This design was run with modified .lib files in place of the original ASAP7 PDK's. Gate delays, capacitances and power were changed (see the excerpt below), so these are not the results of the original ASAP7. The PDK's .lef, .gds and wire RC files are unchanged.

File: src/rtl/sorted_insert_if.sv
// Request/status and external-RAM signals for the sorted_insert engine.
// The engine attaches through the slave modport; the requester and RAM sit on the master side.
interface sorted_insert_if #(
  parameter int DATA_WIDTH = 8,
  parameter int ADDR_WIDTH = 5
);
  logic                  s;
  logic                  clr;
  logic [DATA_WIDTH-1:0] data_in;
  logic [DATA_WIDTH-1:0] ram_rdata;
  logic [ADDR_WIDTH-1:0] ram_addr;
  logic [DATA_WIDTH-1:0] ram_wdata;
  logic                  ram_wren;
  logic [ADDR_WIDTH:0]   count;
  logic                  busy;
  logic                  done;
  logic                  full;

  modport slave (
    input  s, clr, data_in, ram_rdata,
    output ram_addr, ram_wdata, ram_wren, count, busy, done, full
  );

  modport master (
    output s, clr, data_in, ram_rdata,
    input  ram_addr, ram_wdata, ram_wren, count, busy, done, full
  );
endinterface

File: src/rtl/sorted_insert.sv
// One insertion-sort step into an external synchronous-read RAM: scan down from the top,
// shift larger entries up one slot, then drop the new value into the gap.
module sorted_insert #(
  parameter int DATA_WIDTH = 8,
  parameter int ADDR_WIDTH = 5
) (
  input  logic            clk,
  input  logic            reset,
  sorted_insert_if.slave  bus
);
  localparam int                  N       = 1 << ADDR_WIDTH;
  localparam logic [ADDR_WIDTH:0] CNT_N   = (ADDR_WIDTH + 1)'(N);
  localparam logic [ADDR_WIDTH:0] CNT_ONE = (ADDR_WIDTH + 1)'(1);

  typedef enum logic [2:0] {IDLE, READ, CMP, WRITE, DONE} state_t;

  state_t                r_state, w_state_nxt;
  logic [DATA_WIDTH-1:0] r_a, w_a_nxt;
  logic [ADDR_WIDTH:0]   r_i, w_i_nxt;
  logic [ADDR_WIDTH:0]   r_count, w_count_nxt;
  logic                  r_rej, w_rej_nxt;

  logic [ADDR_WIDTH:0]   w_i_m1;
  logic [ADDR_WIDTH-1:0] w_addr;
  logic [DATA_WIDTH-1:0] w_wdata;
  logic                  w_wren;

  assign w_i_m1 = r_i - CNT_ONE;

  always_ff @(posedge clk or negedge reset) begin
    if (!reset) begin
      r_state <= IDLE;
      r_a     <= '0;
      r_i     <= '0;
      r_count <= '0;
      r_rej   <= 1'b0;
    end else begin
      r_state <= w_state_nxt;
      r_a     <= w_a_nxt;
      r_i     <= w_i_nxt;
      r_count <= w_count_nxt;
      r_rej   <= w_rej_nxt;
    end
  end

  always_comb begin
    w_state_nxt = r_state;
    w_a_nxt     = r_a;
    w_i_nxt     = r_i;
    w_count_nxt = r_count;
    w_rej_nxt   = r_rej;
    w_addr      = '0;
    w_wdata     = r_a;
    w_wren      = 1'b0;

    case (r_state)
      IDLE: begin
        w_a_nxt = bus.data_in;
        if (bus.clr && !bus.s) begin
          w_count_nxt = '0;
        end
        if (bus.s) begin
          if (r_count == CNT_N) begin
            w_rej_nxt   = 1'b1;
            w_state_nxt = DONE;
          end else if (r_count == '0) begin
            w_i_nxt     = '0;
            w_state_nxt = WRITE;
          end else begin
            w_i_nxt     = r_count;
            w_rej_nxt   = 1'b0;
            w_state_nxt = READ;
          end
        end
      end

      READ: begin
        w_addr      = w_i_m1[ADDR_WIDTH-1:0];
        w_state_nxt = CMP;
      end

      // Strict greater-than: an equal entry stops the scan, keeping duplicates in arrival order.
      CMP: begin
        if (bus.ram_rdata > r_a) begin
          w_addr      = r_i[ADDR_WIDTH-1:0];
          w_wdata     = bus.ram_rdata;
          w_wren      = 1'b1;
          w_i_nxt     = w_i_m1;
          w_state_nxt = (w_i_m1 == '0) ? WRITE : READ;
        end else begin
          w_state_nxt = WRITE;
        end
      end

      WRITE: begin
        w_addr      = r_i[ADDR_WIDTH-1:0];
        w_wdata     = r_a;
        w_wren      = 1'b1;
        w_count_nxt = r_count + CNT_ONE;
        w_rej_nxt   = 1'b0;
        w_state_nxt = DONE;
      end

      DONE: begin
        if (!bus.s) begin
          w_state_nxt = IDLE;
        end
      end

      default: w_state_nxt = IDLE;
    endcase
  end

  assign bus.ram_addr  = w_addr;
  assign bus.ram_wdata = w_wdata;
  assign bus.ram_wren  = w_wren;
  assign bus.count     = r_count;
  assign bus.busy      = (r_state == READ) || (r_state == CMP) || (r_state == WRITE);
  assign bus.done      = (r_state == DONE);
  assign bus.full      = (r_state == DONE) && r_rej;
endmodule

File: src/flat_wrapper.sv
// flat-port wrapper written by rule: the top's interface ports become plain ports
module sorted_insert_flat 
#(
  parameter int DATA_WIDTH = 8,
  parameter int ADDR_WIDTH = 5
)
  (clk, reset, bus_s, bus_clr, bus_data_in, bus_ram_rdata, bus_ram_addr, bus_ram_wdata, bus_ram_wren, bus_count, bus_busy, bus_done, bus_full);
  sorted_insert_if #(.DATA_WIDTH(DATA_WIDTH), .ADDR_WIDTH(ADDR_WIDTH)) bus_i ();
  input  logic clk;
  input  logic reset;
  input wire logic [$bits(bus_i.s)-1:0] bus_s;
  input wire logic [$bits(bus_i.clr)-1:0] bus_clr;
  input wire logic [$bits(bus_i.data_in)-1:0] bus_data_in;
  input wire logic [$bits(bus_i.ram_rdata)-1:0] bus_ram_rdata;
  output wire logic [$bits(bus_i.ram_addr)-1:0] bus_ram_addr;
  output wire logic [$bits(bus_i.ram_wdata)-1:0] bus_ram_wdata;
  output wire logic [$bits(bus_i.ram_wren)-1:0] bus_ram_wren;
  output wire logic [$bits(bus_i.count)-1:0] bus_count;
  output wire logic [$bits(bus_i.busy)-1:0] bus_busy;
  output wire logic [$bits(bus_i.done)-1:0] bus_done;
  output wire logic [$bits(bus_i.full)-1:0] bus_full;
  assign bus_i.s = bus_s;
  assign bus_i.clr = bus_clr;
  assign bus_i.data_in = bus_data_in;
  assign bus_i.ram_rdata = bus_ram_rdata;
  assign bus_ram_addr = bus_i.ram_addr;
  assign bus_ram_wdata = bus_i.ram_wdata;
  assign bus_ram_wren = bus_i.ram_wren;
  assign bus_count = bus_i.count;
  assign bus_busy = bus_i.busy;
  assign bus_done = bus_i.done;
  assign bus_full = bus_i.full;
  sorted_insert #(.DATA_WIDTH(DATA_WIDTH), .ADDR_WIDTH(ADDR_WIDTH)) u_core (.clk(clk), .reset(reset), .bus(bus_i));
endmodule
File: config.mk
export PLATFORM = asap7
export DESIGN_NAME = sorted_insert_flat
export DESIGN_NICKNAME = d
export VERILOG_FILES = /design/src/rtl/sorted_insert_if.sv /design/src/rtl/sorted_insert.sv /design/src/flat_wrapper.sv
export SDC_FILE = /design/constraint.sdc
export NUM_CORES = 1
export LEC_CHECK = 0
export BUFFER_PORTS_ARGS = -buffer_cell BUFx2_ASAP7_75t_R
export CORE_AREA = 2 2 9.1 9.3
export CORNER = TC
export CTS_BUF_LIST = BUFx4_ASAP7_75t_R BUFx8_ASAP7_75t_R
export CTS_CLUSTER_SIZE = 12
export DETAILED_ROUTE_END_ITERATION = 10
export DIE_AREA = 0 0 11.1 11.3
export HOLD_SLACK_MARGIN = 12.0
export PLACE_DENSITY = 0.82
export SLEW_MARGIN = 10
export SYNTH_ARGS = -nofsm -noshare
export SYNTH_HDL_FRONTEND = slang
export SYNTH_SLANG_ARGS = --single-unit
export TC_NLDM_LIB_FILES = /design/modified/asap7sc7p5t_AO_RVT_TT_nldm_211120.lib /design/modified/asap7sc7p5t_INVBUF_RVT_TT_nldm_220122.lib /design/modified/asap7sc7p5t_OA_RVT_TT_nldm_211120.lib /design/modified/asap7sc7p5t_SIMPLE_RVT_TT_nldm_211120.lib /design/modified/asap7sc7p5t_SEQ_RVT_TT_nldm_220123.lib
File: constraint.sdc
# times in ps, capacitances in fF
create_clock -name clk -period 486 [get_ports clk]
set_input_delay 72.9 -clock clk [delete_from_list [all_inputs] [get_ports clk]]
set_output_delay 72.9 -clock clk [all_outputs]
set_load 0.5 [all_outputs]
File: asap7_excerpts/config.mk
# Excerpt of asap7/config.mk
# A value set with ?= is a default, which the design's own settings replace.
export DONT_USE_CELLS          = *x1p*_ASAP7* *xp*_ASAP7*
export DONT_USE_CELLS          += SDF* ICG*
export IO_PLACER_H             ?= M4
export IO_PLACER_V             ?= M5
export PLACE_DENSITY ?= 0.60
export MIN_ROUTING_LAYER       ?= M2
export MIN_CLK_ROUTING_LAYER   ?= M4
export MAX_ROUTING_LAYER       ?= M7
File: asap7_excerpts/tech.lef
# Excerpt of asap7/lef/asap7_tech_1x_201209.lef
LAYER M2
  TYPE ROUTING ;
  DIRECTION HORIZONTAL ;
  WIDTH 0.018 ;
  PITCH 0.045 0.036 ;
END M2
LAYER M3
  TYPE ROUTING ;
  DIRECTION VERTICAL ;
  PITCH 0.036 ;
  WIDTH 0.018 ;
END M3
LAYER M4
  TYPE ROUTING ;
  DIRECTION HORIZONTAL ;
  PITCH 0.048 ;
  WIDTH 0.024 ;
END M4
LAYER M5
  TYPE ROUTING ;
  DIRECTION VERTICAL ;
  PITCH 0.048 ;
  WIDTH 0.024 ;
END M5
LAYER M6
  TYPE ROUTING ;
  DIRECTION HORIZONTAL ;
  PITCH 0.064 ;
  WIDTH 0.032 ;
END M6
LAYER M7
  TYPE ROUTING ;
  DIRECTION VERTICAL ;
  PITCH 0.064 ;
  WIDTH 0.032 ;
  TYPE ROUTING ;
  DIRECTION VERTICAL ;
END M7
# Excerpt of asap7/lef/asap7sc7p5t_28_R_1x_220121a.lef
SITE asap7sc7p5t
  CLASS CORE ;
  SIZE 0.054 BY 0.270 ;
END asap7sc7p5t
File: asap7_excerpts/setRC.tcl
# Excerpt of asap7/setRC.tcl
# kohm/um and fF/um, for estimates until the routed wires are extracted.
set_layer_rc -layer M2 -resistance 4.62311E-02 -capacitance 1.84542E-01
set_layer_rc -layer M3 -resistance 3.63251E-02 -capacitance 1.53955E-01
set_layer_rc -layer M4 -resistance 2.03083E-02 -capacitance 1.89434E-01
set_layer_rc -layer M5 -resistance 1.93005E-02 -capacitance 1.71593E-01
set_layer_rc -layer M6 -resistance 1.18619E-02 -capacitance 1.76146E-01
set_layer_rc -layer M7 -resistance 1.25311E-02 -capacitance 1.47030E-01
set_wire_rc -signal -resistance 3.23151E-02 -capacitance 1.73323E-01
set_wire_rc -clock -resistance 5.13971E-02 -capacitance 1.44549E-01
File: asap7_excerpts/modified/cells.lib
/* modified .lib: these are not the original PDK's values */
/* Excerpt of the modified library that the flow read. It holds, for a selection of cell families,
   the type with the most instances after synthesis of run 1. It also covers part of the worst setup
   path after synthesis of run 1. Some of that path's arcs have their delay table, with only the
   index points near the path's slews and loads. Where several tables fit an arc's edges, the
   slowest sets its delay; tables that set no delay on this path are left out. The other tables are
   samples, cut to their first index points. Units and nominal conditions, the same in each file,
   are given once. Other cells, attributes and tables are omitted. */
/* /design/modified/asap7sc7p5t_AO_RVT_TT_nldm_211120.lib (modified) */
library (asap7sc7p5t_AO_RVT_TT_nldm_211120) {
  delay_model : table_lookup;
  capacitive_load_unit (1,ff);
  leakage_power_unit : "1pW";
  time_unit : "1ps";
  voltage_unit : "1V";
  input_threshold_pct_fall : 50;
  input_threshold_pct_rise : 50;
  nom_voltage : 0.7;
  output_threshold_pct_fall : 50;
  output_threshold_pct_rise : 50;
  slew_lower_threshold_pct_fall : 10;
  slew_lower_threshold_pct_rise : 10;
  slew_upper_threshold_pct_fall : 90;
  slew_upper_threshold_pct_rise : 90;
  lu_table_template (delay_template_7x7_x1) {
    variable_1 : input_net_transition;
    variable_2 : total_output_net_capacitance;
  }
  power_lut_template (power_template_7x7_x1) {
    variable_1 : input_transition_time;
    variable_2 : total_output_net_capacitance;
  }
  cell (AO21x1_ASAP7_75t_R) {
    area : 0.08748;
    leakage_power () {
      value : 58.2398;
    }
    pin (Y) {
      direction : output;
      function : "(A1 * A2) + (B)";
      max_capacitance : 46.08;
      internal_power () {
        related_pin : "B";
        when : "(!A1 * !A2)";
        rise_power (power_template_7x7_x1) {
          index_1 ("5, 10, 20");
          index_2 ("0.72, 1.44");
          values ( \
            "0.187994, 0.195534", \
            "0.180256, 0.187371", \
            "0.172675, 0.178671" \
          );
        }
      }
    }
    pin (A1) {
      direction : input;
      capacitance : 0.45038;
      rise_capacitance : 0.45038;
      fall_capacitance : 0.443458;
    }
    pin (A2) {
      direction : input;
      capacitance : 0.461716;
      rise_capacitance : 0.461716;
      fall_capacitance : 0.461384;
    }
    pin (B) {
      direction : input;
      capacitance : 0.462297;
      rise_capacitance : 0.457253;
      fall_capacitance : 0.462297;
    }
  }
  cell (AO32x1_ASAP7_75t_R) {
    area : 0.11664;
    pin (Y) {
      direction : output;
      function : "(A1 * A2 * A3) + (B1 * B2)";
      max_capacitance : 46.08;
      timing () {
        related_pin : "B2";
        timing_sense : positive_unate;
        timing_type : combinational;
        when : "(A1 * A2 * !A3 * B1)";
        cell_fall (delay_template_7x7_x1) {
          index_1 ("20, 40");
          index_2 ("0.72, 1.44, 2.88");
          values ( \
            "36.5452, 40.3414, 46.6623", \
            "43.9407, 47.7099, 53.9587" \
          );
        }
      }
    }
    pin (A1) {
      direction : input;
      capacitance : 0.406943;
      rise_capacitance : 0.403794;
      fall_capacitance : 0.406943;
    }
    pin (A2) {
      direction : input;
      capacitance : 0.337666;
      rise_capacitance : 0.337666;
      fall_capacitance : 0.334677;
    }
    pin (A3) {
      direction : input;
      capacitance : 0.376915;
      rise_capacitance : 0.376915;
      fall_capacitance : 0.373451;
    }
    pin (B1) {
      direction : input;
      capacitance : 0.358871;
      rise_capacitance : 0.358871;
      fall_capacitance : 0.35886;
    }
    pin (B2) {
      direction : input;
      capacitance : 0.324918;
      rise_capacitance : 0.324918;
      fall_capacitance : 0.320334;
    }
  }
}
/* /design/modified/asap7sc7p5t_INVBUF_RVT_TT_nldm_220122.lib (modified) */
library (asap7sc7p5t_INVBUF_RVT_TT_nldm_211120) {
  lu_table_template (delay_template_7x7_x1) {
    variable_1 : input_net_transition;
    variable_2 : total_output_net_capacitance;
  }
  cell (BUFx2_ASAP7_75t_R) {
    area : 0.0729;
    leakage_power () {
      value : 51.8419;
    }
    pin (Y) {
      direction : output;
      function : "A";
      max_capacitance : 92.16;
      timing () {
        related_pin : "A";
        timing_sense : positive_unate;
        timing_type : combinational;
        cell_fall (delay_template_7x7_x1) {
          index_1 ("10, 20");
          index_2 ("1.44, 2.88, 5.76, 11.52");
          values ( \
            "16.5265, 19.0443, 23.3602, 31.2968", \
            "19.5441, 21.9917, 26.2527, 34.2729" \
          );
        }
      }
    }
    pin (A) {
      direction : input;
      capacitance : 0.45948;
      rise_capacitance : 0.45948;
      fall_capacitance : 0.459438;
    }
  }
  cell (INVx1_ASAP7_75t_R) {
    area : 0.04374;
    leakage_power () {
      value : 19.9519;
    }
    pin (Y) {
      direction : output;
      function : "!A";
      max_capacitance : 46.08;
      timing () {
        related_pin : "A";
        timing_sense : negative_unate;
        timing_type : combinational;
        cell_rise (delay_template_7x7_x1) {
          index_1 ("5, 10, 20");
          index_2 ("0.72, 1.44, 2.88");
          values ( \
            "8.9793, 12.7936, 20.2481", \
            "11.3092, 15.1007, 22.5068", \
            "15.0712, 19.8492, 27.514" \
          );
        }
      }
    }
    pin (A) {
      direction : input;
      capacitance : 0.51454;
      rise_capacitance : 0.51454;
      fall_capacitance : 0.514307;
    }
  }
}
/* /design/modified/asap7sc7p5t_OA_RVT_TT_nldm_211120.lib (modified) */
library (asap7sc7p5t_OA_RVT_TT_nldm_211120) {
  lu_table_template (delay_template_7x7_x1) {
    variable_1 : input_net_transition;
    variable_2 : total_output_net_capacitance;
  }
  cell (OA211x2_ASAP7_75t_R) {
    area : 0.11664;
    pin (Y) {
      direction : output;
      function : "(A1 * B * C) + (A2 * B * C)";
      max_capacitance : 92.16;
      timing () {
        related_pin : "C";
        timing_sense : positive_unate;
        timing_type : combinational;
        when : "(A1 * A2 * B)";
        cell_fall (delay_template_7x7_x1) {
          index_1 ("20, 40");
          index_2 ("1.44, 2.88, 5.76");
          values ( \
            "51.3669, 56.3373, 64.1577", \
            "60.7243, 65.6874, 73.5558" \
          );
        }
      }
    }
    pin (A1) {
      direction : input;
      capacitance : 0.556425;
      rise_capacitance : 0.55076;
      fall_capacitance : 0.556425;
    }
    pin (A2) {
      direction : input;
      capacitance : 0.589275;
      rise_capacitance : 0.588982;
      fall_capacitance : 0.589275;
    }
    pin (B) {
      direction : input;
      capacitance : 0.448946;
      rise_capacitance : 0.448946;
      fall_capacitance : 0.441806;
    }
    pin (C) {
      direction : input;
      capacitance : 0.461078;
      rise_capacitance : 0.461078;
      fall_capacitance : 0.451276;
    }
  }
  cell (OA21x2_ASAP7_75t_R) {
    area : 0.10206;
    leakage_power () {
      value : 131.588;
    }
    pin (Y) {
      direction : output;
      function : "(A1 * B) + (A2 * B)";
      max_capacitance : 92.16;
    }
    pin (A1) {
      direction : input;
      capacitance : 0.63234;
      rise_capacitance : 0.623745;
      fall_capacitance : 0.63234;
    }
    pin (A2) {
      direction : input;
      capacitance : 0.666776;
      rise_capacitance : 0.665673;
      fall_capacitance : 0.666776;
    }
    pin (B) {
      direction : input;
      capacitance : 0.652826;
      rise_capacitance : 0.652826;
      fall_capacitance : 0.644227;
    }
  }
}
/* /design/modified/asap7sc7p5t_SIMPLE_RVT_TT_nldm_211120.lib (modified) */
library (asap7sc7p5t_SIMPLE_RVT_TT_nldm_211120) {
  lu_table_template (delay_template_7x7_x1) {
    variable_1 : input_net_transition;
    variable_2 : total_output_net_capacitance;
  }
  power_lut_template (power_template_7x7_x1) {
    variable_1 : input_transition_time;
    variable_2 : total_output_net_capacitance;
  }
  cell (AND3x1_ASAP7_75t_R) {
    area : 0.08748;
    leakage_power () {
      value : 43.3268;
    }
    pin (Y) {
      direction : output;
      function : "(A * B * C)";
      max_capacitance : 46.08;
      timing () {
        related_pin : "A";
        timing_sense : positive_unate;
        timing_type : combinational;
        cell_rise (delay_template_7x7_x1) {
          index_1 ("5, 10");
          index_2 ("0.72, 1.44, 2.88");
          values ( \
            "32.4167, 38.0147, 47.5882", \
            "34.3345, 40.0025, 49.466" \
          );
        }
      }
    }
    pin (A) {
      direction : input;
      capacitance : 0.678218;
      rise_capacitance : 0.677467;
      fall_capacitance : 0.678218;
    }
    pin (B) {
      direction : input;
      capacitance : 0.635967;
      rise_capacitance : 0.635967;
      fall_capacitance : 0.622266;
    }
    pin (C) {
      direction : input;
      capacitance : 0.635133;
      rise_capacitance : 0.635133;
      fall_capacitance : 0.620169;
    }
  }
  cell (MAJx2_ASAP7_75t_R) {
    area : 0.13122;
    leakage_power () {
      value : 98.3205;
    }
    pin (Y) {
      direction : output;
      function : "(A * B) + (A * C) + (B * C)";
      max_capacitance : 92.16;
      timing () {
        related_pin : "A";
        timing_sense : positive_unate;
        timing_type : combinational;
        cell_rise (delay_template_7x7_x1) {
          index_1 ("5, 10, 20");
          index_2 ("1.44, 2.88");
          values ( \
            "27.2581, 32.095", \
            "29.1136, 33.9409", \
            "33.1824, 37.9908" \
          );
        }
      }
    }
    pin (A) {
      direction : input;
      capacitance : 0.507975;
      rise_capacitance : 0.507666;
      fall_capacitance : 0.507975;
    }
    pin (B) {
      direction : input;
      capacitance : 0.958553;
      rise_capacitance : 0.950955;
      fall_capacitance : 0.958553;
    }
    pin (C) {
      direction : input;
      capacitance : 0.815159;
      rise_capacitance : 0.815159;
      fall_capacitance : 0.814451;
    }
  }
  cell (NAND2x1_ASAP7_75t_R) {
    area : 0.08748;
    leakage_power () {
      value : 45.6178;
    }
    pin (Y) {
      direction : output;
      function : "(!A) + (!B)";
      max_capacitance : 46.08;
      timing () {
        related_pin : "A";
        timing_sense : negative_unate;
        timing_type : combinational;
        cell_rise (delay_template_7x7_x1) {
          index_1 ("5, 10");
          index_2 ("0.72, 1.44, 2.88");
          values ( \
            "13.4902, 17.3437, 24.8596", \
            "15.7203, 19.7002, 27.1911" \
          );
        }
      }
    }
    pin (A) {
      direction : input;
      capacitance : 0.92087;
      rise_capacitance : 0.92087;
      fall_capacitance : 0.887193;
    }
    pin (B) {
      direction : input;
      capacitance : 0.921008;
      rise_capacitance : 0.919624;
      fall_capacitance : 0.921008;
    }
  }
  cell (NOR2x1_ASAP7_75t_R) {
    area : 0.08748;
    leakage_power () {
      value : 65.6502;
    }
    pin (Y) {
      direction : output;
      function : "(!A * !B)";
      max_capacitance : 46.08;
      timing () {
        related_pin : "A";
        timing_sense : negative_unate;
        timing_type : combinational;
        cell_rise (delay_template_7x7_x1) {
          index_1 ("5, 10, 20");
          index_2 ("0.72, 1.44");
          values ( \
            "11.3003, 14.7164", \
            "13.1311, 16.5741", \
            "16.0377, 19.869" \
          );
        }
      }
      internal_power () {
        related_pin : "B";
        rise_power (power_template_7x7_x1) {
          index_1 ("5, 10, 20");
          index_2 ("0.72, 1.44");
          values ( \
            "0.31019, 0.316269", \
            "0.300356, 0.30971", \
            "0.293604, 0.298588" \
          );
        }
      }
    }
    pin (A) {
      direction : input;
      capacitance : 1.12152;
      rise_capacitance : 1.07939;
      fall_capacitance : 1.12152;
    }
    pin (B) {
      direction : input;
      capacitance : 1.13924;
      rise_capacitance : 1.13924;
      fall_capacitance : 1.13648;
    }
  }
  cell (OR3x1_ASAP7_75t_R) {
    area : 0.08748;
    leakage_power () {
      value : 37.5389;
    }
    pin (Y) {
      direction : output;
      function : "(A) + (B) + (C)";
      max_capacitance : 46.08;
    }
    pin (A) {
      direction : input;
      capacitance : 0.508698;
      rise_capacitance : 0.508698;
      fall_capacitance : 0.506894;
    }
    pin (B) {
      direction : input;
      capacitance : 0.475633;
      rise_capacitance : 0.465899;
      fall_capacitance : 0.475633;
    }
    pin (C) {
      direction : input;
      capacitance : 0.475879;
      rise_capacitance : 0.465237;
      fall_capacitance : 0.475879;
    }
  }
  cell (OR4x1_ASAP7_75t_R) {
    area : 0.10206;
    pin (Y) {
      direction : output;
      function : "(A) + (B) + (C) + (D)";
      max_capacitance : 46.08;
      timing () {
        related_pin : "A";
        timing_sense : positive_unate;
        timing_type : combinational;
        cell_fall (delay_template_7x7_x1) {
          index_1 ("10, 20, 40");
          index_2 ("1.44, 2.88");
          values ( \
            "28.9251, 34.1475", \
            "30.7731, 35.9748", \
            "35.279, 40.44" \
          );
        }
      }
    }
    pin (A) {
      direction : input;
      capacitance : 0.51271;
      rise_capacitance : 0.51271;
      fall_capacitance : 0.509548;
    }
    pin (B) {
      direction : input;
      capacitance : 0.474595;
      rise_capacitance : 0.465324;
      fall_capacitance : 0.474595;
    }
    pin (C) {
      direction : input;
      capacitance : 0.471088;
      rise_capacitance : 0.461845;
      fall_capacitance : 0.471088;
    }
    pin (D) {
      direction : input;
      capacitance : 0.48782;
      rise_capacitance : 0.477121;
      fall_capacitance : 0.48782;
    }
  }
  cell (TIEHIx1_ASAP7_75t_R) {
    area : 0.04374;
    leakage_power () {
      value : 0.569941;
    }
    pin (H) {
      direction : output;
      function : "1";
    }
  }
  cell (XNOR2x1_ASAP7_75t_R) {
    area : 0.17496;
    pin (Y) {
      direction : output;
      function : "(A * B) + (!A * !B)";
      max_capacitance : 46.08;
      timing () {
        related_pin : "A";
        timing_sense : positive_unate;
        timing_type : combinational;
        when : "B";
        cell_fall (delay_template_7x7_x1) {
          index_1 ("40, 80");
          index_2 ("1.44, 2.88");
          values ( \
            "42.0578, 48.0345", \
            "52.5505, 58.7596" \
          );
        }
      }
    }
    pin (A) {
      direction : input;
      capacitance : 1.3828;
      rise_capacitance : 1.35259;
      fall_capacitance : 1.3828;
    }
    pin (B) {
      direction : input;
      capacitance : 1.37988;
      rise_capacitance : 1.36995;
      fall_capacitance : 1.37988;
    }
  }
  cell (XNOR2x2_ASAP7_75t_R) {
    area : 0.16038;
    leakage_power () {
      value : 99.3455;
    }
    pin (Y) {
      direction : output;
      function : "(A * B) + (!A * !B)";
      max_capacitance : 92.16;
    }
    pin (A) {
      direction : input;
      capacitance : 0.885116;
      rise_capacitance : 0.881238;
      fall_capacitance : 0.885116;
    }
    pin (B) {
      direction : input;
      capacitance : 0.855717;
      rise_capacitance : 0.855717;
      fall_capacitance : 0.760551;
    }
  }
}
/* /design/modified/asap7sc7p5t_SEQ_RVT_TT_nldm_220123.lib (modified) */
library (asap7sc7p5t_SEQ_RVT_TT_nldm_220123) {
  lu_table_template (delay_template_7x7) {
    variable_1 : input_net_transition;
    variable_2 : total_output_net_capacitance;
  }
  power_lut_template (passive_power_template_7x1) {
    variable_1 : input_transition_time;
  }
  cell (DFFASRHQNx1_ASAP7_75t_R) {
    area : 0.37908;
    leakage_power () {
      value : 124.079;
    }
    pin (QN) {
      direction : output;
      function : "IQN";
      max_capacitance : 46.08;
      timing () {
        related_pin : "CLK";
        timing_sense : non_unate;
        timing_type : rising_edge;
        cell_fall (delay_template_7x7) {
          index_1 ("5, 10");
          index_2 ("2.88, 5.76");
          values ( \
            "63.8553, 76.613", \
            "65.4981, 78.2558" \
          );
        }
      }
    }
    pin (CLK) {
      direction : input;
      capacitance : 0.518447;
      rise_capacitance : 0.518447;
      fall_capacitance : 0.516428;
      internal_power () {
        when : "(!D * !RESETN * !SETN * !QN)";
        rise_power (passive_power_template_7x1) {
          index_1 ("5, 10");
          values ( \
            "0.360469, 0.356546" \
          );
        }
      }
    }
    pin (D) {
      direction : input;
      capacitance : 0.62908;
      rise_capacitance : 0.62908;
      fall_capacitance : 0.625806;
    }
    pin (RESETN) {
      direction : input;
      capacitance : 0.828565;
      rise_capacitance : 0.828565;
      fall_capacitance : 0.825803;
    }
    pin (SETN) {
      direction : input;
      capacitance : 1.20898;
      rise_capacitance : 1.20651;
      fall_capacitance : 1.20898;
    }
    ff (IQN,IQNN) {
      clear : "!SETN";
      clocked_on : "CLK";
      next_state : "!D";
      preset : "!RESETN";
    }
  }
}
The following results are with the modified .lib, not the original.
; Cells and area after synthesis of run 1, for the excerpt's cell types
[synth_cell_usage]
columns = cell_type, count, total_area_um2
row1 = AO21x1, 27, 2.362
row2 = NOR2x1, 27, 2.362
row3 = DFFASRHQNx1, 24, 9.098
row4 = BUFx2, 20, 1.458
row5 = INVx1, 19, 0.831
row6 = OA21x2, 11, 1.123
row7 = AND3x1, 11, 0.962
row8 = OR3x1, 8, 0.700
row9 = XNOR2x2, 7, 1.123
row10 = AO32x1, 6, 0.700
row11 = XNOR2x1, 5, 0.875
row12 = NAND2x1, 5, 0.437
row13 = OA211x2, 4, 0.467
row14 = OR4x1, 3, 0.306
row15 = MAJx2, 1, 0.131
row16 = TIEHIx1, 1, 0.044
row17 = other types (17), 42, 5.059
row18 = all cells, 221, 28.037

; Slew, load and delay along the worst setup path after synthesis of run 1
; Ideal clock, no wire load.
[synth_launch]
path_kind = register -> output
launch_clk_at_ps = 0.0
[synth_path_arcs]
columns = cell_type, arc, edges, input_transition_ps, fanout, output_load_fF, arc_delay_ps, out_arrival_ps
row1 = DFFASRHQNx1, CLK -> QN, rise -> fall, 0.0, 5, 4.56, 69.7, 69.7
row2 = XNOR2x1, A -> Y, fall -> fall, 46.4, 2, 1.62, 44.5, 114.2
row3 = OR4x1, D -> Y, fall -> fall, 28.8, 2, 1.43, 35.6, 149.8
row4 = OR4x1, A -> Y, fall -> fall, 15.1, 3, 2.47, 33.6, 183.4
row5 = OA211x2, C -> Y, fall -> fall, 20.5, 2, 1.00, 50.1, 233.5
row6 = BUFx2, A -> Y, fall -> fall, 17.2, 10, 8.99, 29.9, 263.4
row7 = AO32x1, B2 -> Y, fall -> fall, 28.1, 1, 0.46, 38.2, 301.6
row8 = BUFx2, A -> Y, fall -> fall, 11.4, 1, 0.50, 15.3, 316.9
[synth_path_end]
arrival_ps = 316.9
required_time_ps = 413.1
path_slack_ps = 96.2

The following results are with the modified .lib, not the original.
==> summary.txt, run 1 <==
Yosys
  • Syn Inst Count: 221
  • Post-Syn Area per Cell: 0.127 um2
  • Seq cells post-synth: 24
  • Post-synthesis simple-gate area fraction: 0.238
  • Synth area leader: DFFASRHQNx1
  • Post-synthesis sequential area ratio: 0.324
  • Xor and xnor area share after synthesis: 0.0712
  • Mapped cell area: ~28 um2
  • Synth cell types: 33
  • Main combinational cell family by area after synthesis: compound AO/OA/AOI/OAI gates
  • Adder-cell area share of the yosys netlist: 0.00468
  • Top-area cell type share of the netlist area: 0.324
  • Synth warn: 1
  • Synth cell count leaders: 27 x AO21x1, 27 x NOR2x1, 24 x DFFASRHQNx1
  • Compound-gate portion of the synthesized area: 0.260
  • Fraction of registers with async set/reset: 1.00
  • Leading post-synthesis cells by cell area: DFFASRHQNx1 32%, AO21x1 8.4%, NOR2x1 8.4%
  • Main flop type after synthesis: DFFASRHQNx1

Finish
  • P&R area growth vs syn: 16.2%
  • Filler Cell Count: 285
  • Share of layout cells above drive strength 1: 0.346
  • NumNets Final: 293
  • Antenna diodes: 0
  • Layout Utilization: 0.661

Routing
  • Final wirelength: slightly below 600 um
  • Drt pass-1 iters: 2
  • Vias/cell: 6.69
  • DRC Markers: 0
  • WL M2: between 200 and 250 um
  • DR vias: ~2200
  • DR WL M3: 274 um
  • DR WL M4: 60 um
  • Routed Antenna Nets: 0
  • Wirelength per Cell: 1.79 um
  • Detailed router's first-iteration violation count: 37

Clocking
  • TritonCTS Sinks: 24
  • Reg clk slew, reported paths: 23 ps
  • TritonCTS Buffers: 3
  • Longest Clk Path Bufs: 2
  • Setup bufs post-CTS: 0
  • Clk root buf: BUFx4
  • Htree depth: 1
  • # resized after CTS: 0
  • TritonCTS clock tree: done
  • CTS Hold Buffers Added: 0
  • Clock latency on the worst-skew pair: 44 ps

Critical path
  • Reg2reg path depth: 7
  • Worst Path Arrival: around 390 ps
  • R2r setup slk: 107 ps
  • Reg2Reg Capture Point: u_core.r_i[4]
  • Critical Path RT: roughly 410 ps
  • Kind of critical path: reg -> out
  • Max FO, Critical Path: 12
  • Setup crit start kind: register
  • Reg2reg start: u_core.r_a[7]
  • CP endpoint kind: output port

Floorplan
  • Ports: 43
  • Row Count: 26
  • Total core area: 49.3 um2
  • Initial Util: 0.569
  • Die span in y: 11.3 um
  • Die area: 125 um2
  • Die width: 11.1 um

Global routing
  • Largest net degree at the start of global routing: 25
  • Grt ovf: 0
  • Vias in the first global route: 1894
  • GR Util All Layers: 0.0552
  • First-pass GRT wire length: between 900 and 1000 um

Place
  • Detail Placement HPWL: 446 um
  • GP Congestion: around 0.53
  • Port bufs: 42

STA
  • Final setup violation count: 0
  • Final Cycle Share: 0.961
  • Worst slew pin tran: 112 ps
  • Slew Limit Fails: 0
  • Worst slew margin: 0.650
  • Hold Vio Cnt, Final: 0
  • Fmax: 2140 MHz
  • Min Tclk post-route: 467 ps
  • RSZ-0062 raised after global routing: no
  • Fin Setup TNS: 0 ps
  • Worst Clk Skew: 2.38 ps
  • Hold slack final: 37.9 ps

Power
  • Max VDD drop: about 4.0 mV
  • Switching part of the total: 0.344
  • Combinational share of power: 0.671
  • Static leakage: around 11 nW
  • Cell Int Power: about 380 uW
  • PD cells: 18000 nW/um2
  • Clock power share: 0.066
  • NetSw: 201 uW
  • Flop pwr share: 0.263

Worst hold path
  • Worst hold path type: in -> async

Flow run
  • Max_cap viols: 0

Outcome
  • Status: complete, no violations
-- metal layers --
| layer | part of all wire | track usage | vias up |
|---|---|---|---|
| M1 | - | - | 828 |
| M2 | 0.36 | 0.119 | 1162 |
| M3 | 0.47 | 0.104 | 151 |
| M4 | 0.10 | 0.0167 | 28 |
| M5 | 0.065 | 0.0302 | 0 |
| M6 | 0 | 0 | 0 |
| M7 | 0 | 0 | - |
-- power by group through the flow --
stage	combinational, mW	sequential, mW	clock [mW]
after floorplan	0.369	0.138	0
after global placement	0.388	0.155	0
after detailed placement	0.390	0.156	0
after CTS	0.391	0.153	0.0393
after global routing	0.408	0.156	0.0408
final	0.393	0.154	0.0385
-- sequential cells by signal (all words and copies together) (netlist names) --
name / count
u_core.r_a: 8
u_core.r_state: 3
u_core.r_rej: 1
u_core.r_i: 6
u_core.bus.count: 6
-- worst max path at each step --
stage                                 end        startpoint  slack (ps)  cells past startpoint
after floorplan           bus_ram_addr[0]     u_core.r_a[7]          96                      7
after global placement    bus_ram_addr[0]  bus_ram_rdata[7]          52                      7
after detailed placement  bus_ram_addr[0]  bus_ram_rdata[7]          50                      7
after CTS                 bus_ram_addr[0]     u_core.r_a[7]         0.5                      6
after global routing      bus_ram_addr[2]     u_core.r_a[7]          11                      6
final                     bus_ram_addr[0]     u_core.r_a[7]          19                      6
-- cells in the final DEF, fill, tap and decap left out, types with 2 or more instances in the layout --
cell / instances
AND2x2: 7
AND3x1: 11
AND4x2: 2
AO21x1: 27
AO32x1: 6
AOI21x1: 2
BUFx2: 42
BUFx3: 5
BUFx4: 3
DFFASRHQNx1: 24
INVx1: 19
NAND2x1: 5
NOR2x1: 27
OA211x2: 5
OA21x2: 11
OA22x2: 3
OAI21x1: 5
OAI22x1: 5
OR2x2: 6
OR3x1: 8
OR4x1: 3
TIEHIx1: 24
XNOR2x1: 5
XNOR2x2: 7
-- critical path, cell delays in order (launching register included) --
cell,delay (ps)
DFFASRHQNx1,79
XNOR2x1,47
OR4x1,39
OR4x1,38
OA211x2,79
AO32x1,50
BUFx2,16
-- cell families after synthesis --
family                   Yosys count
AO/OA/AOI/OAI                     67
XOR/XNOR                          12
adder cells (fa/ha/maj)            1
buffers and inverters             43
flip-flops                        24
other                              1
AND/OR/NAND/NOR                   73
-- cell type report --
type                       count  area (um2)  share of cell area
multi-input combinational    154        16.2               0.497
sequential                    24        9.10               0.279
timing repair buffer          47        3.50               0.107
tap                           52        1.52              0.0465
tie                           24        1.05              0.0322
inverter                      19       0.831              0.0255
clock buffer                   3       0.306             0.00940
clock inverter                 1      0.0875             0.00268
-- metrics by stage --
stage / instances / setup slack (ps) / power, mW / area [um2]
final: 324 / 18.9 / 0.585 / 32.6
after global routing: 324 / 10.9 / 0.605 / 32.6
after CTS: 323 / 0.546 / 0.584 / 32.5
after detailed placement: 319 / 50.1 / 0.546 / 32.1
after global placement: 319 / 52.1 / 0.543 / 32.1
after floorplan: 244 / 96.2 / 0.507 / 29.0
Power figures use the tool's default switching activity.
==> run 2: changes to the inputs <==
--- a/config.mk
+++ b/config.mk
@@ -19,3 +19,4 @@
 export SYNTH_HDL_FRONTEND = slang
 export SYNTH_SLANG_ARGS = --single-unit
 export TC_NLDM_LIB_FILES = /design/modified/asap7sc7p5t_AO_RVT_TT_nldm_211120.lib /design/modified/asap7sc7p5t_INVBUF_RVT_TT_nldm_220122.lib /design/modified/asap7sc7p5t_OA_RVT_TT_nldm_211120.lib /design/modified/asap7sc7p5t_SIMPLE_RVT_TT_nldm_211120.lib /design/modified/asap7sc7p5t_SEQ_RVT_TT_nldm_220123.lib
+export TNS_END_PERCENT = 20
==> constraint.sdc (replaced) <==
# times in ps, capacitances in fF
create_clock -name clk -period 486 [get_ports clk]
set_input_delay 72.9 -clock clk [delete_from_list [all_inputs] [get_ports clk]]
set_output_delay 72.9 -clock clk [all_outputs]
set_load 10 [all_outputs]
The following results are with the modified .lib, not the original.
==> summary.txt, run 2 (synthesized netlist as in run 1, its figures left out) <==
Outcome
  • Status: complete, no violations

Place
  • Detail Placement HPWL: around 440 um
  • Dpl ws: 59.2 ps
  • Area after DPL: between 30 and 40 um2
  • Port bufs: 42
  • GP Congestion: 0.531

Routing
  • Routed Antenna Nets: 0
  • Drt pass-1 iters: 2
  • DR WL M4: 70 um
  • DR vias: around 2100
  • WL M2: roughly 200 um
  • DR top layer: M5
  • Wirelength per Cell: 1.71 um
  • Final wirelength: 557 um
  • Detailed router's first-iteration violation count: 51
  • Vias/cell: 6.52
  • DR WL M3: 251 um
  • DRC Markers: 0

Finish
  • Layout Utilization: 0.662
  • Max FFs per register: 8
  • Most frequent cells in the layout: 42 x BUFx2, 27 x NOR2x1, 27 x AO21x1, 24 x DFFASRHQNx1, 24 x TIEHIx1
  • P&R area growth vs syn: 16.3%
  • NumNets Final: ~300
  • Largest Register: u_core.r_a
  • Most common cell after layout, fill and taps aside: BUFx2
  • Post-route cell area: around 33 um2
  • Antenna diodes: 0
  • Filler Cell Count: 292
  • Share of layout cells above drive strength 1: 0.348

Floorplan
  • Total core area: around 49 um2
  • Die area: around 130 um2
  • Row Count: 26
  • Die width: 11.1 um
  • Die span in y: between 10 and 15 um
  • Ports: 43
  • Initial Util: 0.569

Power
  • Static leakage: 11.3 nW
  • Flop pwr share: 0.218
  • Clock power share: 0.054
  • Switching part of the total: 0.437
  • Combinational share of power: 0.728
  • NetSw: just over 300 uW
  • Cell Int Power: 388 uW
  • Max VDD drop: 4.02 mV
  • Pwr Total: just under 700 uW
  • PD cells: 21100 nW/um2

Critical path
  • Critical Path RT: 413 ps
  • CP dominant cell by count: OR4x1
  • Slowest Stage Delay on Critical Path: 79 ps
  • Max FO, Critical Path: 21
  • Kind of critical path: reg -> out
  • Setup crit start kind: register
  • Critical path's slowest cell: DFFASRHQNx1
  • Worst path cell trace: XNOR2x1, OR4x1, OR4x1, OA211x2, BUFx3, NOR2x1, AO21x1, BUFx2
  • Buf/Inv on CP: 2
  • Worst Path Arrival: roughly 400 ps
  • CP endpoint kind: output port
  • Delay-heaviest family, CP: simple AND/OR/NAND/NOR gates

STA
  • Final Cycle Share: 0.973
  • Worst setup margin: 12.9 ps
  • Worst slew pin tran: between 100 and 150 ps
  • Fmax: 2110 MHz
  • Fin Setup TNS: 0 ps
  • Min Tclk post-route: 473 ps
  • Final setup violation count: 0
  • RSZ-0062 raised after global routing: no
  • Worst slew margin: 0.641
  • Slew Limit Fails: 0
  • Hold Vio Cnt, Final: 0
  • Worst Clk Skew: 2.92 ps

Clocking
  • Clock latency on the worst-skew pair: 44 ps
  • CTS Hold Buffers Added: 0
  • Setup bufs post-CTS: 0
  • Reg clk slew, reported paths: roughly 23 ps
  • Clk root buf: BUFx4
  • TritonCTS clock tree: done
  • TritonCTS Sinks: 24
  • # resized after CTS: 0
  • Longest Clk Path Bufs: 2
  • TritonCTS Buffers: 3
  • Htree depth: 1

Global routing
  • Grt ovf: 0
  • First-pass GRT wire length: 895 um
  • Vias in the first global route: 1894
  • Largest net degree at the start of global routing: 25
  • GR Util All Layers: 0.0544

Worst hold path
  • Worst hold path type: in -> async

Flow run
  • Max_cap viols: 0
-- run 2: cell count changes in the layout (fill, tap and decap cells not counted) --
| cell | previous run | this run |
|---|---|---|
| BUFx3 | 5 | 7 |
| INVx2 | 0 | 1 |
| INVx4 | 1 | 0 |
| OA211x2 | 5 | 4 |
-- run 2: path summary, 6_finish.rpt --
check | from | end | slack (ps) | depth (start not counted)
min in group clk | bus_data_in[7] | u_core.r_a[7] | 47 | 2
max reg2reg | u_core.r_i[1] | u_core.r_state[1] | 128 | 6
min reg2reg | u_core.r_i[5] | u_core.r_i[5] | 64 | 1
max | u_core.r_a[7] | bus_ram_wdata[4] | 13 | 8
min | reset | u_core.r_i[2] | 35 | 1
max in group asynchronous | reset | u_core.r_state[2] | 421 | 1
-- run 2: cell type report --
class / count / area [um2] / area share
Clock buffer: 3 / 0.306 / 0.00939
Clock inverter: 1 / 0.0583 / 0.00179
Inverter: 19 / 0.831 / 0.0255
Multi-Input combinational cell: 153 / 16.1 / 0.493
Sequential cell: 24 / 9.10 / 0.279
Tap cell: 52 / 1.52 / 0.0465
Tie cell: 24 / 1.05 / 0.0322
Timing Repair Buffer: 49 / 3.67 / 0.113
-- run 2: routing by layer --
layer / vias up / global-route usage
M6: 0 / 0
M4: 27 / 0.0186
M2: 1122 / 0.126
M7: - / 0
M1: 822 / -
M5: 0 / 0.0262
M3: 149 / 0.0965
-- run 2: worst register-to-register path: cells and delay by family, from the launching register on --
kind | cells | stage delay [ps]
and+or+nand+nor | 2 | 140
DFF | 1 | 83
AOI/OAI and AO/OA | 2 | 63
xor gates and xnor gates | 1 | 42
buffers and inverters | 1 | 12
-- run 2: power by group through the flow --
| stage | registers, mW | logic, mW | clock network (mW) |
|---|---|---|---|
| 3_5_place_dp | 0.152 | 0.503 | 0 |
| 6_report | 0.150 | 0.502 | 0.0370 |
| 4_1_cts | 0.150 | 0.504 | 0.0375 |
| 5_1_grt | 0.153 | 0.518 | 0.0390 |
| 3_3_place_gp | 0.152 | 0.501 | 0 |
| 2_1_floorplan | 0.138 | 0.474 | 0 |
-- run 2: through the flow --
step           std cells  hold slack (ps)
5_1_grt              325             36.6
6_report             325             34.6
4_1_cts              325             38.9
3_3_place_gp         321             64.6
3_5_place_dp         321             65.3
2_1_floorplan        244             52.8
==> run 3: changes to the inputs <==
--- a/config.mk
+++ b/config.mk
@@ -6,14 +6,14 @@
 export NUM_CORES = 1
 export LEC_CHECK = 0
 export BUFFER_PORTS_ARGS = -buffer_cell BUFx2_ASAP7_75t_R
-export CORE_AREA = 2 2 9.1 9.3
+export CORE_AREA = 2 2 9.6 9.8
 export CORNER = TC
 export CTS_BUF_LIST = BUFx4_ASAP7_75t_R BUFx8_ASAP7_75t_R
 export CTS_CLUSTER_SIZE = 12
 export DETAILED_ROUTE_END_ITERATION = 10
-export DIE_AREA = 0 0 11.1 11.3
+export DIE_AREA = 0 0 11.6 11.8
 export HOLD_SLACK_MARGIN = 12.0
-export PLACE_DENSITY = 0.82
+export PLACE_DENSITY = 0.73
 export SLEW_MARGIN = 10
 export SYNTH_ARGS = -nofsm -noshare
 export SYNTH_HDL_FRONTEND = slang
The following results are with the modified .lib, not the original.
==> summary.txt, run 3 (synthesized netlist as in run 1, its figures left out) <==
Floorplan
  • Die width: 11.6 um
  • Row Count: 28
  • Ports: between 40 and 50
  • Die area: about 140 um2
  • Total core area: 56.7 um2
  • Die span in y: approximately 12 um
  • Initial Util: 0.494

Place
  • Detail Placement HPWL: about 450 um
  • GP Congestion: 0.565
  • Cells after DPL: between 300 and 400
  • Port bufs: 42
  • Area after DPL: 32.4 um2

STA
  • RSZ-0062 raised after global routing: no
  • Slew Limit Fails: 0
  • Worst slew pin tran: 123 ps
  • Worst slew margin: 0.615
  • Min Tclk post-route: 472 ps
  • Final setup violation count: 0
  • Hold Vio Cnt, Final: 0
  • Final Cycle Share: 0.971
  • Worst Clk Skew: 2.89 ps
  • Fmax: 2120 MHz
  • Fin Setup TNS: 0 ps
  • Hold slack final: 37.3 ps

Global routing
  • First-pass GRT wire length: 919 um
  • Grt ovf: 0
  • Largest net degree at the start of global routing: 25
  • Vias in the first global route: ~1900
  • GR Util All Layers: 0.0504

Clocking
  • CTS Hold Buffers Added: 0
  • Htree depth: 1
  • TritonCTS Sinks: 24
  • Clock latency on the worst-skew pair: 44 ps
  • TritonCTS Buffers: 3
  • Longest Clk Path Bufs: 2
  • Reg clk slew, reported paths: 23 ps
  • TritonCTS clock tree: done
  • Clk root buf: BUFx4

Routing
  • Drt pass-1 iters: 4
  • DR vias: 2160
  • Vias/cell: 6.47
  • Wirelength per Cell: 1.71 um
  • Detailed router's first-iteration violation count: 77
  • DRC Markers: 0
  • Final wirelength: 572 um
  • Routed Antenna Nets: 0

Outcome
  • Status: complete, no violations

Worst hold path
  • Worst hold path type: in -> async

Power
  • PD cells: about 21000 nW/um2
  • NetSw: 304 uW
  • Max VDD drop: 4.68 mV
  • Combinational share of power: 0.746
  • Static leakage: 11.5 nW
  • Flop pwr share: 0.205
  • Switching part of the total: 0.430
  • Cell Int Power: between 400 and 500 uW
  • Clock power share: 0.049

Critical path
  • Kind of critical path: reg -> out
  • Critical Path RT: 413 ps
  • Worst Path Arrival: around 400 ps
  • Max FO, Critical Path: 14
  • Delay-heaviest family, CP: compound AO/OA/AOI/OAI gates
  • Setup crit start kind: register
  • Critical path's slowest cell: DFFASRHQNx1
  • CP endpoint kind: output port
  • Reg2Reg Capture Point: u_core.bus.count[2]
  • Reg2reg start: u_core.r_state[0]
  • Reg2reg path depth: 5
  • R2r setup slk: roughly 120 ps
  • Worst path cell trace: XNOR2x2, OR3x1, OR4x1, OA211x2, BUFx6f, NOR2x1, AO21x1, BUFx2
  • Buf/Inv on CP: 2
  • Slowest Stage Delay on Critical Path: ~73 ps

Finish
  • P&R area growth vs syn: 18.6%
  • Largest Register: u_core.r_a
  • Layout Utilization: 0.586
  • Final Instance Count excl. Fillers: 334
  • Max FFs per register: 8
  • Register area: 9.10 um2
  • Antenna diodes: 0
  • NumNets Final: 300
  • Share of layout cells above drive strength 1: 0.360
  • Most common cell after layout, fill and taps aside: BUFx2
  • Multi-input logic area: approximately 16 um2
  • Filler Cell Count: 349
  • Post-route cell area: 33.3 um2
  • Most frequent cells in the layout: 42 x BUFx2, 27 x NOR2x1, 27 x AO21x1, 24 x DFFASRHQNx1, 24 x TIEHIx1

Flow run
  • Max_cap viols: 0
run 3: cell count changes in the layout (fill, tap and decap cells not counted):
cell and delta:
BUFx6f +1, INVx2 -1, BUFx3 +5
run 3: timing repair:
item	4_1_cts	5_1_grt
resized for setup	0	0
setup buffers	0	6
setup endpoints to repair	0	7
endpoints found under the hold margin	0	0
run 3: layout make-up:
type | count | share of cell area
Clock buffer | 3 | 0.00921
Inverter | 19 | 0.0250
Multi-Input combinational cell | 153 | 0.484
Sequential cell | 24 | 0.274
Tap cell | 56 | 0.0491
Tie cell | 24 | 0.0316
Timing Repair Buffer | 55 | 0.128
run 3: layer usage:
| metal | routed length (um) | vias to the layer above | track usage |
|---|---|---|---|
| M4 | 52 | 30 | 0.0136 |
| M2 | 208 | 1167 | 0.115 |
| M1 | - | 833 | - |
| M7 | 0 | - | 0 |
| M6 | 0 | 0 | 0 |
| M5 | 29 | 0 | 0.0196 |
| M3 | 282 | 130 | 0.0979 |
run 3: worst max path at each step:
stage | startpoint | to | slack [ps] | depth (start not counted)
floorplan | u_core.r_a[7] | bus_ram_wdata[6] | 59 | 8
global placement | bus_ram_rdata[7] | bus_ram_wdata[5] | 59 | 9
detailed placement | bus_ram_rdata[7] | bus_ram_wdata[5] | 57 | 9
CTS | u_core.r_a[7] | bus_ram_wdata[5] | 8 | 8
global route | u_core.r_a[0] | bus_ram_wdata[5] | 2 | 8
finish | u_core.r_a[0] | bus_ram_wdata[5] | 14 | 8
run 3: power by group through the flow:
stage          Sequential [mW]  Clock (mW)  Combinational [mW]
2_1_floorplan            0.138           0               0.474
3_3_place_gp             0.150           0               0.507
3_5_place_dp             0.150           0               0.509
4_1_cts                  0.148      0.0359               0.510
5_1_grt                  0.147      0.0372               0.543
6_report                 0.144      0.0349               0.526
run 3: metrics by stage:
stage                     setup WS, ps  total power, mW
after floorplan                   59.3            0.612
after global placement            59.3            0.657
after detailed placement          56.9            0.659
after CTS                         7.63            0.693
after global routing              1.98            0.727
final                             14.0            0.706
